## config.mk

```make
export PLATFORM = asap7
export DESIGN_NAME = butterfly_radix4_stream_flat
export DESIGN_NICKNAME = d
export VERILOG_FILES = /design/src/rtl/fft_pkg.sv /design/src/rtl/butterfly_radix4_stream_if.sv /design/src/rtl/radix4_row.sv /design/src/rtl/butterfly_radix4_stream.sv /design/src/flat_wrapper.sv
export SDC_FILE = /design/constraint.sdc
export NUM_CORES = 2
export LEC_CHECK = 0
export ABC_CLOCK_PERIOD_IN_PS = 1210
export BUFFER_PORTS_ARGS = -buffer_cell BUFx2_ASAP7_75t_R
export CAP_MARGIN = 40
export CORE_UTILIZATION = 45
export CORNER = TC
export CTS_CLUSTER_DIAMETER = 15
export DETAILED_ROUTE_END_ITERATION = 10
export PLACE_DENSITY_LB_ADDON = 0.05
export SETUP_SLACK_MARGIN = 2.0
export SLEW_MARGIN = 10
export SYNTH_ARGS = -nofsm -noshare
export SYNTH_HDL_FRONTEND = slang
export SYNTH_SLANG_ARGS = --single-unit
```

## constraint.sdc

```tcl
# times in ps, capacitances in fF
create_clock -name clk -period 1210 [get_ports clk]
set_input_delay 60.5 -clock clk [delete_from_list [all_inputs] [get_ports clk]]
set_output_delay 60.5 -clock clk [all_outputs]
set_load 2 [all_outputs]
```

## src/rtl/fft_pkg.sv

```systemverilog
// Shared types and width helpers for the radix-4 butterfly stream.
package fft_pkg;

    typedef enum logic [0:0] {
        StLoad,
        StDrain
    } state_e;

    // Four-term complex sums need two guard bits above the input width.
    function automatic int unsigned out_width(input int unsigned data_w);
        return data_w + 2;
    endfunction

endpackage

```

## src/rtl/butterfly_radix4_stream_if.sv

```systemverilog
// Input/output stream signals of the radix-4 butterfly; the block itself is the slave.
interface butterfly_radix4_stream_if
    import fft_pkg::*;
#(
    parameter int unsigned DATA_W = 16
);
    localparam int unsigned OUT_W = out_width(DATA_W);

    logic              in_valid;
    logic              in_ready;
    logic [DATA_W-1:0] in_re;
    logic [DATA_W-1:0] in_im;
    logic              out_valid;
    logic              out_ready;
    logic [OUT_W-1:0]  out_re;
    logic [OUT_W-1:0]  out_im;
    logic              out_last;

    modport slave (
        input  in_valid, in_re, in_im, out_ready,
        output in_ready, out_valid, out_re, out_im, out_last
    );

    modport master (
        output in_valid, in_re, in_im, out_ready,
        input  in_ready, out_valid, out_re, out_im, out_last
    );

endinterface

```

## src/rtl/radix4_row.sv

```systemverilog
// One radix-4 butterfly output row: selects the twiddle pattern for m, optional /4 scaling.
module radix4_row #(
    parameter int unsigned OUT_W = 18
) (
    input  logic signed [OUT_W-1:0] a_re,
    input  logic signed [OUT_W-1:0] a_im,
    input  logic signed [OUT_W-1:0] b_re,
    input  logic signed [OUT_W-1:0] b_im,
    input  logic signed [OUT_W-1:0] c_re,
    input  logic signed [OUT_W-1:0] c_im,
    input  logic signed [OUT_W-1:0] d_re,
    input  logic signed [OUT_W-1:0] d_im,
    input  logic        [1:0]       m,
    input  logic                    inverse,
    input  logic                    scale_en,
    output logic signed [OUT_W-1:0] y_re,
    output logic signed [OUT_W-1:0] y_im
);

    logic        [1:0]       sel;
    logic signed [OUT_W-1:0] sum_re;
    logic signed [OUT_W-1:0] sum_im;

    // The inverse transform only flips the sign of j, which swaps rows 1 and 3.
    assign sel = (inverse && m[0]) ? (m ^ 2'b10) : m;

    always_comb begin
        sum_re = '0;
        sum_im = '0;
        unique case (sel)
            2'd0: begin
                sum_re = a_re + b_re + c_re + d_re;
                sum_im = a_im + b_im + c_im + d_im;
            end
            2'd1: begin
                sum_re = a_re + b_im - c_re - d_im;
                sum_im = a_im - b_re - c_im + d_re;
            end
            2'd2: begin
                sum_re = a_re - b_re + c_re - d_re;
                sum_im = a_im - b_im + c_im - d_im;
            end
            2'd3: begin
                sum_re = a_re - b_im - c_re + d_im;
                sum_im = a_im + b_re - c_im - d_re;
            end
            default: begin
                sum_re = '0;
                sum_im = '0;
            end
        endcase
    end

    assign y_re = scale_en ? (sum_re >>> 2) : sum_re;
    assign y_im = scale_en ? (sum_im >>> 2) : sum_im;

endmodule

```

## src/rtl/butterfly_radix4_stream.sv

```systemverilog
// Streaming radix-4 butterfly: loads a frame of 4*Q samples, then drains 4*Q results in order.
module butterfly_radix4_stream
    import fft_pkg::*;
#(
    parameter int unsigned DATA_W = 16,
    parameter int unsigned Q      = 4
) (
    input  logic clk,
    input  logic rst,
    input  logic en,
    input  logic inverse,
    input  logic scale_en,
    output logic busy,
    butterfly_radix4_stream_if.slave s
);

    localparam int unsigned     OUT_W   = out_width(DATA_W);
    localparam int unsigned     N       = 4 * Q;
    localparam int unsigned     CntW    = $clog2(N);
    localparam int unsigned     QW      = $clog2(Q);
    localparam logic [CntW-1:0] LastIdx = CntW'(N - 1);
    localparam logic [CntW-1:0] QMask   = CntW'(Q - 1);

    logic [DATA_W-1:0] buf_re [N];
    logic [DATA_W-1:0] buf_im [N];

    state_e            state_q, state_d;
    logic [CntW-1:0]   cnt_q, cnt_d;
    logic              inv_q, inv_d;
    logic              scl_q, scl_d;
    logic              out_valid_q, out_valid_d;
    logic              out_last_q, out_last_d;
    logic [OUT_W-1:0]  out_re_q, out_re_d;
    logic [OUT_W-1:0]  out_im_q, out_im_d;

    logic              in_fire;
    logic              out_adv;
    logic [CntW-1:0]   n_idx;
    logic [1:0]        m_sel;
    logic [OUT_W-1:0]  ext_re [4];
    logic [OUT_W-1:0]  ext_im [4];
    logic [OUT_W-1:0]  row_re;
    logic [OUT_W-1:0]  row_im;

    assign in_fire = en && s.in_valid && (state_q == StLoad);
    assign out_adv = en && (!out_valid_q || s.out_ready);

    // Output index i = n + Q*m; Q is a power of two so n and m are bit fields of cnt.
    assign n_idx = cnt_q & QMask;
    assign m_sel = 2'(cnt_q >> QW);

    for (genvar k = 0; k < 4; k++) begin : g_rd
        logic [CntW-1:0] idx;
        assign idx       = n_idx + CntW'(k * Q);
        assign ext_re[k] = OUT_W'($signed(buf_re[idx]));
        assign ext_im[k] = OUT_W'($signed(buf_im[idx]));
    end

    radix4_row #(
        .OUT_W (OUT_W)
    ) u_row (
        .a_re     (ext_re[0]),
        .a_im     (ext_im[0]),
        .b_re     (ext_re[1]),
        .b_im     (ext_im[1]),
        .c_re     (ext_re[2]),
        .c_im     (ext_im[2]),
        .d_re     (ext_re[3]),
        .d_im     (ext_im[3]),
        .m        (m_sel),
        .inverse  (inv_q),
        .scale_en (scl_q),
        .y_re     (row_re),
        .y_im     (row_im)
    );

    always_ff @(posedge clk) begin
        if (in_fire) begin
            buf_re[cnt_q] <= s.in_re;
            buf_im[cnt_q] <= s.in_im;
        end
    end

    always_comb begin
        state_d     = state_q;
        cnt_d       = cnt_q;
        inv_d       = inv_q;
        scl_d       = scl_q;
        out_valid_d = out_valid_q;
        out_last_d  = out_last_q;
        out_re_d    = out_re_q;
        out_im_d    = out_im_q;
        unique case (state_q)
            StLoad: begin
                if (in_fire) begin
                    if (cnt_q == '0) begin
                        inv_d = inverse;
                        scl_d = scale_en;
                    end
                    if (cnt_q == LastIdx) begin
                        state_d = StDrain;
                        cnt_d   = '0;
                    end else begin
                        cnt_d = cnt_q + 1'b1;
                    end
                end
            end
            StDrain: begin
                if (out_adv) begin
                    if (out_valid_q && out_last_q) begin
                        out_valid_d = 1'b0;
                        out_last_d  = 1'b0;
                        state_d     = StLoad;
                        cnt_d       = '0;
                    end else begin
                        out_valid_d = 1'b1;
                        out_re_d    = row_re;
                        out_im_d    = row_im;
                        out_last_d  = (cnt_q == LastIdx);
                        cnt_d       = cnt_q + 1'b1;
                    end
                end
            end
            default: begin
                state_d = StLoad;
                cnt_d   = '0;
            end
        endcase
    end

    always_ff @(posedge clk) begin
        if (rst) begin
            state_q     <= StLoad;
            cnt_q       <= '0;
            inv_q       <= 1'b0;
            scl_q       <= 1'b0;
            out_valid_q <= 1'b0;
            out_last_q  <= 1'b0;
            out_re_q    <= '0;
            out_im_q    <= '0;
        end else begin
            state_q     <= state_d;
            cnt_q       <= cnt_d;
            inv_q       <= inv_d;
            scl_q       <= scl_d;
            out_valid_q <= out_valid_d;
            out_last_q  <= out_last_d;
            out_re_q    <= out_re_d;
            out_im_q    <= out_im_d;
        end
    end

    assign s.in_ready  = (state_q == StLoad);
    assign s.out_valid = out_valid_q;
    assign s.out_last  = out_last_q;
    assign s.out_re    = out_re_q;
    assign s.out_im    = out_im_q;
    assign busy        = !((state_q == StLoad) && (cnt_q == '0));

endmodule

```

## src/flat_wrapper.sv

```systemverilog
// flat-port wrapper written by rule: the top's interface ports become plain ports
module butterfly_radix4_stream_flat import fft_pkg::*;
#(
    parameter int unsigned DATA_W = 16,
    parameter int unsigned Q      = 4
)
  (clk, rst, en, inverse, scale_en, busy, s_in_valid, s_in_re, s_in_im, s_out_ready, s_in_ready, s_out_valid, s_out_re, s_out_im, s_out_last);
  butterfly_radix4_stream_if #(.DATA_W(DATA_W)) s_i ();
  input  logic clk;
  input  logic rst;
  input  logic en;
  input  logic inverse;
  input  logic scale_en;
  output logic busy;
  input wire logic [$bits(s_i.in_valid)-1:0] s_in_valid;
  input wire logic [$bits(s_i.in_re)-1:0] s_in_re;
  input wire logic [$bits(s_i.in_im)-1:0] s_in_im;
  input wire logic [$bits(s_i.out_ready)-1:0] s_out_ready;
  output wire logic [$bits(s_i.in_ready)-1:0] s_in_ready;
  output wire logic [$bits(s_i.out_valid)-1:0] s_out_valid;
  output wire logic [$bits(s_i.out_re)-1:0] s_out_re;
  output wire logic [$bits(s_i.out_im)-1:0] s_out_im;
  output wire logic [$bits(s_i.out_last)-1:0] s_out_last;
  assign s_i.in_valid = s_in_valid;
  assign s_i.in_re = s_in_re;
  assign s_i.in_im = s_in_im;
  assign s_i.out_ready = s_out_ready;
  assign s_in_ready = s_i.in_ready;
  assign s_out_valid = s_i.out_valid;
  assign s_out_re = s_i.out_re;
  assign s_out_im = s_i.out_im;
  assign s_out_last = s_i.out_last;
  butterfly_radix4_stream #(.DATA_W(DATA_W), .Q(Q)) u_core (.clk(clk), .rst(rst), .en(en), .inverse(inverse), .scale_en(scale_en), .busy(busy), .s(s_i));
endmodule
```

Word-level counts from Yosys, hierarchy flattened
Memories as Yosys holds them, arrays and structs flattened. A register that Yosys moved wholly into a read port is not among the register bits.
Index checks and enable logic that the tools add are counted.
{"block": "word_totals", "wordCells": 84, "mem_bits_rw": 512, "register_bits": 45, "out_inout_bits": 40, "memories": 2}
{"memory": "u_core.buf_im", "depth": 16, "word_bits": 16, "read_ports": 4, "rd_ports_with_merged_regs": 1, "write_ports": 1, "line": "butterfly_radix4_stream.sv:25", "rtl": "logic [DATA_W-1:0] buf_im [N];"}
{"memory": "u_core.buf_re", "depth": 16, "word_bits": 16, "read_ports": 4, "rd_ports_with_merged_regs": 1, "write_ports": 1, "line": "butterfly_radix4_stream.sv:24", "rtl": "logic [DATA_W-1:0] buf_re [N];"}
{"block": "classes", "mux": 22, "add_sub_neg": 28, "bitwise": 3, "eq_ne": 6, "reduce_logical": 15}
{"operator": "case mux 18 bit (4 select lines)", "n": 2}
{"operator": "adder 17 x 16 -> 18 bit", "n": 4}
{"operator": "adder 18 x 16 -> 18 bit", "n": 4}
{"operator": "subtractor 17 x 16 -> 18 bit", "n": 4}
{"operator": "subtractor 18 x 16 -> 18 bit", "n": 4}
{"operator": "adder 16 x 16 -> 17 bit", "n": 4}
{"operator": "subtractor 16 x 16 -> 17 bit", "n": 4}
{"operator": "two-way mux 17 bit", "n": 2}
{"operator": "two-way mux 4 bit", "n": 8}
{"operator": "case mux 4 bit (2 select lines)", "n": 1}
{"operator": "two-way mux 1 bit", "n": 7}
{"operator": "logical AND 1 bit", "n": 6}
{"operator": "AND reduction 3 bit", "n": 2}
{"operator": "adder 2 x 3 -> 4 bit (second input constant)", "n": 1}
{"operator": "adder 2 x 4 -> 4 bit (second input constant)", "n": 1}
{"operator": "adder 3 x 3 -> 4 bit (second input constant)", "n": 1}
{"operator": "adder 4 x 1 -> 4 bit (second input constant)", "n": 1}
{"operator": "equality test 2 bit (second input constant)", "n": 2}
{"operator": "equality test 4 bit (second input constant)", "n": 1}
{"operator": "zero test 4 bit", "n": 1}
{"operator": "AND reduction 2 bit", "n": 2}
{"operator": "NOT 1 bit", "n": 3}
{"operator": "equality test 2 x 1 -> 1 bit (second input constant)", "n": 1}
{"operator": "zero test 1 bit", "n": 2}
{"operator": "6 further kinds", "n": 6}

Logic depth before layout (Yosys ltp)
{"block": "depth", "depth_word": 7, "ltp_mapped": 25, "mapped_depth_nobuf": 22}

Modules after synthesis
From an unflattened synthesis, not the netlist that was laid out.
{"block": "unflattened", "hier_cells": 4709, "area_unflattened_um2": 578.097}
{"mod": "butterfly_radix4_stream", "area_per_inst_um2": 360.418, "n_inst": 1, "cells_per_inst": 2824}
{"mod": "radix4_row", "area_per_inst_um2": 217.679, "n_inst": 1, "cells_per_inst": 1885}

Worst setup path before layout
Ideal clock, no wire load.
{"block": "synth_timing", "path_type": "register to register", "startpoint": "register u_core.cnt_q[1]", "endpoint": "register u_core.out_im_q[16], in the netlist u_core.s.out_im[16]", "path_stages_with_launch": 26, "required_ps": 1204.2, "setup_ps": 5.8, "path_buffers": 4, "t_arrival_ps": 933.3, "slack_ps": 270.9, "synth_period_minus_slack_ps": 939.1, "cell_sequence": "DFFHQNx1 > INVx2 > BUFx3 > BUFx2 > BUFx3 > BUFx2 > OAI21x1 > AOI21x1 > FAx1 > INVx1 > FAx1 > OR2x2 > FAx1 > INVx1 > FAx1 > INVx1 > MAJx2 > MAJx2 > AO22x1 > OA211x2 > OA221x2 > OA211x2 > AO221x1 > OR4x1 > AO32x1 > AO21x1"}
{"block": "synth_via", "elab_chain_cells": 7, "elab_cells_between_ends": 19, "classes_between": "add/sub: 15; mux: 2; memory: 2"}
{"element": "from (decl)", "line": "butterfly_radix4_stream.sv:28", "rtl": "logic [CntW-1:0] cnt_q, cnt_d;"}
{"element": "from (signal assigned)", "line": "butterfly_radix4_stream.sv:143", "rtl": "cnt_q <= cnt_d;"}
{"element": "adder 2 x 3 -> 4 bit", "line": "butterfly_radix4_stream.sv:54", "rtl": "assign idx = n_idx + CntW'(k * Q);"}
{"element": "memory (16 x 16 bit), on equally long branches"}
{"element": "adder 16 x 16 -> 17 bit, or another cell as far along", "line": "radix4_row.sv:45", "rtl": "sum_im = a_im + b_re - c_im - d_re;"}
{"element": "subtractor 17 x 16 -> 18 bit, or another cell as far along", "line": "radix4_row.sv:45"}
{"element": "subtractor 18 x 16 -> 18 bit, or another cell as far along", "line": "radix4_row.sv:45"}
{"element": "case mux 18 bit (4 select lines) *", "line": "radix4_row.sv:30", "rtl": "unique case (sel)"}
{"element": "two-way mux 17 bit *", "line": "radix4_row.sv:55", "rtl": "assign y_im = scale_en ? (sum_im >>> 2) : sum_im;"}
{"element": "to (signal assigned)", "line": "butterfly_radix4_stream.sv:149", "rtl": "out_im_q <= out_im_d;"}
{"element": "to (decl)", "line": "butterfly_radix4_stream.sv:34", "rtl": "logic [OUT_W-1:0] out_im_q, out_im_d;"}
Mark *: on every way between the ends. The rest lies on a longest branch, timed or not.
A chain may end at the register's enable or synchronous reset.

Worst setup path in the final report
{"block": "layout_timing", "startpoint": "register u_core.cnt_q[1]", "endpoint": "register u_core.out_re_q[16], in the netlist u_core.s.out_re[16]"}
{"block": "layout_via", "elab_chain_cells": 7, "elab_cells_between_ends": 19, "classes_between": "add/sub: 15; mux: 2; memory: 2"}
{"element": "adder 2 x 3 -> 4 bit", "line": "butterfly_radix4_stream.sv:54"}
{"element": "memory (16 x 16 bit), on equally long branches"}
{"element": "subtractor 16 x 16 -> 17 bit, or another cell as far along", "line": "radix4_row.sv:44", "rtl": "sum_re = a_re - b_im - c_re + d_im;"}
{"element": "subtractor 17 x 16 -> 18 bit, or another cell as far along", "line": "radix4_row.sv:44"}
{"element": "adder 18 x 16 -> 18 bit, or another cell as far along", "line": "radix4_row.sv:44"}
{"element": "case mux 18 bit (4 select lines) *", "line": "radix4_row.sv:30"}
{"element": "two-way mux 17 bit *", "line": "radix4_row.sv:54", "rtl": "assign y_re = scale_en ? (sum_re >>> 2) : sum_re;"}
{"element": "to (signal assigned)", "line": "butterfly_radix4_stream.sv:148", "rtl": "out_re_q <= out_re_d;"}
{"element": "to (decl)", "line": "butterfly_radix4_stream.sv:33", "rtl": "logic [OUT_W-1:0] out_re_q, out_re_d;"}
Marked as above.

==> run_results.csv <==
group,metric,value,unit
global_route,grt_most_used_layer,"M2",
timing,rsz0062_at_grt,"no",
synth,synth.distinct_cells,44,
worst_setup_path,worstSetupStartpointType,"register",
placement,place.gp.congestion,0.620,
placement,io_buffers,78,
global_route,grt_pass1_wl,21.2,mm
timing,skew,10.6,ps
timing,setup_viol,0,
power,power,3320,uW
layout,antenna_cells,0,
synth,async_flop_share,0,
global_route,m4_usage,0.0293,
timing,hold_violations,0,
layout,drive_above_1_share,0.278,
power,powerDensity,5850,nW/um2
placement,post-place-ws,247,ps
timing,timing.fmax,961,MHz
clock_network,insertion_delay,100,ps
detailed_routing,wl_per_cell,3.21,um
worst_setup_path,cp.arrival,1129,ps
timing,maxSlewViolCount,0,
synth,syn_area,551,um2
global_route,use_m3,0.242,
layout,area_growth,3.08,%
synth,ys_ff_latch,559,
timing,fin_crit,1040,ps
clock_network,clockBufferDepth,3,
die,core,1220,um2
timing,worst_slew_pin_slew,270,ps
power,peakVddDrop,2.40,mV
worst_setup_path,worstPathRequired,1299,ps
detailed_routing,drtIter0Drc,900,
detailed_routing,via_per_inst,8.16,
synth,synthCells,4381,
layout,fin_nets,4572,
synth,yosys_warnings,1,
clock_network,cts_setup_buffers,0,
layout,final_common_cell,"AO21x1",
status,status,"completed",
synth,ys_seq_area_frac,0.296,
detailed_routing,wirelength,14.9,mm
timing,period_share,0.860,
global_route,grt_use_m2,0.344,
detailed_routing,vias,37800,
worst_setup_path,crit_type,"register to register",
die,die_h,37.0,um
clock_network,cts_made_buffers,35,
clock_network,cts_tree,"built",
worst_setup_path,cp_max_fo,95,
clock_network,post_cts_resized,0,
run,drv_cap,0,
global_route,grt.overflow.total,0,
layout,num-fill-cells,6630,
clock_network,cts.sinks,559,
power,p_leak,0.488,uW
clock_network,root_buffer,"BUFx8",
timing,maxSlewHeadroom,0.155,
global_route,grt_start_max_net_pins,138,
layout,layout_common_cells,"AO21x1, DFFHQNx1, NOR2x1, INVx1, FAx1",
synth,ys.flop_type,"DFFHQNx1",
clock_network,cts.htree.levels,2,
detailed_routing,drc,0,
synth,syn_area_per_cell,0.126,um2
detailed_routing,dr.pass1.iters,4,
detailed_routing,antenna_left,0,
clock_network,clkTransAtPathRegs,17,ps
global_route,grt_util_all_layers,0.129,
synth,syn_nets,4670,
die,die-area,1370,um2
min_path,min_path_type,"input port to register",
timing,fin_setup_tns,0,ps
global_route,grt_pass1_vias,32400,
timing,fin_ws,170,ps
die,num_rows,129,
die,die_x,37.0,um
placement,dp_hpwl,10.8,mm
die,initial_core_util,0.453,
die,ios,79,
worst_setup_path,cp-end-kind,"register",
per-stage QoR:
step / util / hold WS, ps / area, um2 / cells
after floorplan: - / 56.4 / 551 / 4381
after global placement: 0.453 / 58.3 / 551 / 4560
after detailed placement: 0.453 / 58.2 / 551 / 4561
after CTS: 0.466 / 0.939 / 567 / 4630
after global routing: 0.467 / 1.26 / 568 / 4632
final: 0.467 / 9.17 / 568 / 4632
cell families (layout without fill, tap and decap cells):
| group | Yosys count | in the layout | share of synthesized area |
|---|---|---|---|
| and+or+nand+nor | 1182 | 1182 | 0.190 |
| DFF | 559 | 559 | 0.296 |
| adders and majority gates | 368 | 368 | 0.121 |
| xor gates and xnor gates | 246 | 246 | 0.0716 |
| buffers and inverters | 759 | 687 | 0.0760 |
| AOI/OAI and AO/OA | 1267 | 1267 | 0.246 |
power by group:
| group | leakage [uW] | switching, uW | internal, uW |
|---|---|---|---|
| Clock | 0.0221 | 209 | 238 |
| Combinational | 0.344 | 1080 | 1150 |
| Sequential | 0.121 | 30.6 | 612 |
| Total | 0.488 | 1320 | 2000 |
critical path, stage by stage, from the launching register on:
cell and delay (ps):
DFFHQNx3 88, BUFx10 40, BUFx24 52, NAND2x1 36, OA211x2 34, AOI21x1 21
INVx1 39, FAx1 125, FAx1 143, OA211x2 61, AOI21x1 17, AND4x1 47
AO21x1 32, AOI21x1 21, MAJx2 33, MAJx2 30, XOR2x2 27, AO32x1 35
OR3x1 33, AO222x2 43
layout make-up:
cell class	count	area, um2	area share
multi-input combinational	3063	346	0.609
sequential	559	163	0.287
inverter	482	21.3	0.0374
clock buffer	56	13.7	0.0242
timing repair buffer	142	12.9	0.0227
tap	323	9.42	0.0166
clock inverter	7	1.44	0.00254
flip-flops by register name, indices dropped and copies added (netlist names), named ones only:
name and count:
u_core.s.out_last 1, u_core.scl_q 1, u_core.state_q 1, u_core.inv_q 1, u_core.s.out_re 18, u_core.buf_re 256
u_core.s.out_im 18, u_core.cnt_q 4, u_core.s.out_valid 1, u_core.buf_im 256
path summary, 6_finish.rpt:
check / cells past startpoint / startpoint / end / slack [ps]
max: 19 / u_core.cnt_q[1]$_SDFFE_PP0P_ / u_core.s.out_re[16]$_SDFFE_PP0P_ / 170
min: 2 / s_in_im[3] / u_core.buf_im[9][3]$_DFFE_PP_ / 9
max reg2reg: 19 / u_core.cnt_q[1]$_SDFFE_PP0P_ / u_core.s.out_re[16]$_SDFFE_PP0P_ / 170
min reg2reg: 1 / u_core.s.out_im[5]$_SDFFE_PP0P_ / u_core.s.out_im[5]$_SDFFE_PP0P_ / 58
timing repair:
action                     CTS  global route
hold buffers                 6             0
hold endpoints to repair    35             0
setup endpoints to repair    0             0
layer usage:
metal	vias up	wire length (um)
M1	13700	-
M2	22200	6690
M3	1881	6710
M4	100	1280
M5	2	207
M6	0	1
M7	-	0
Yosys cell counts, types with 12 or more instances:
| master | instances | share of area |
|---|---|---|
| OA211x2 | 173 | 0.037 |
| XOR2x2 | 100 | 0.029 |
| OA222x2 | 12 | 0.0038 |
| AND4x1 | 15 | 0.0028 |
| AO211x2 | 17 | 0.0072 |
| AO22x1 | 13 | 0.0031 |
| NOR2x1 | 548 | 0.087 |
| AOI211x1 | 20 | 0.0064 |
| AND2x2 | 126 | 0.020 |
| AO221x1 | 24 | 0.0064 |
| AOI21x1 | 101 | 0.021 |
| BUFx2 | 264 | 0.035 |
| AO32x1 | 29 | 0.0061 |
| DFFHQNx1 | 559 | 0.30 |
| AO21x1 | 637 | 0.10 |
| INVx1 | 475 | 0.038 |
| OA21x2 | 70 | 0.013 |
| FAx1 | 250 | 0.093 |
| OR2x2 | 190 | 0.030 |
| OR3x1 | 42 | 0.0067 |
| OAI21x1 | 131 | 0.028 |
| XNOR2x2 | 145 | 0.042 |
| AND3x1 | 31 | 0.0049 |
| OR4x1 | 19 | 0.0035 |
| MAJx2 | 118 | 0.028 |
| NAND2x1 | 196 | 0.031 |
Note: power is estimated with default switching activity, not from simulation.
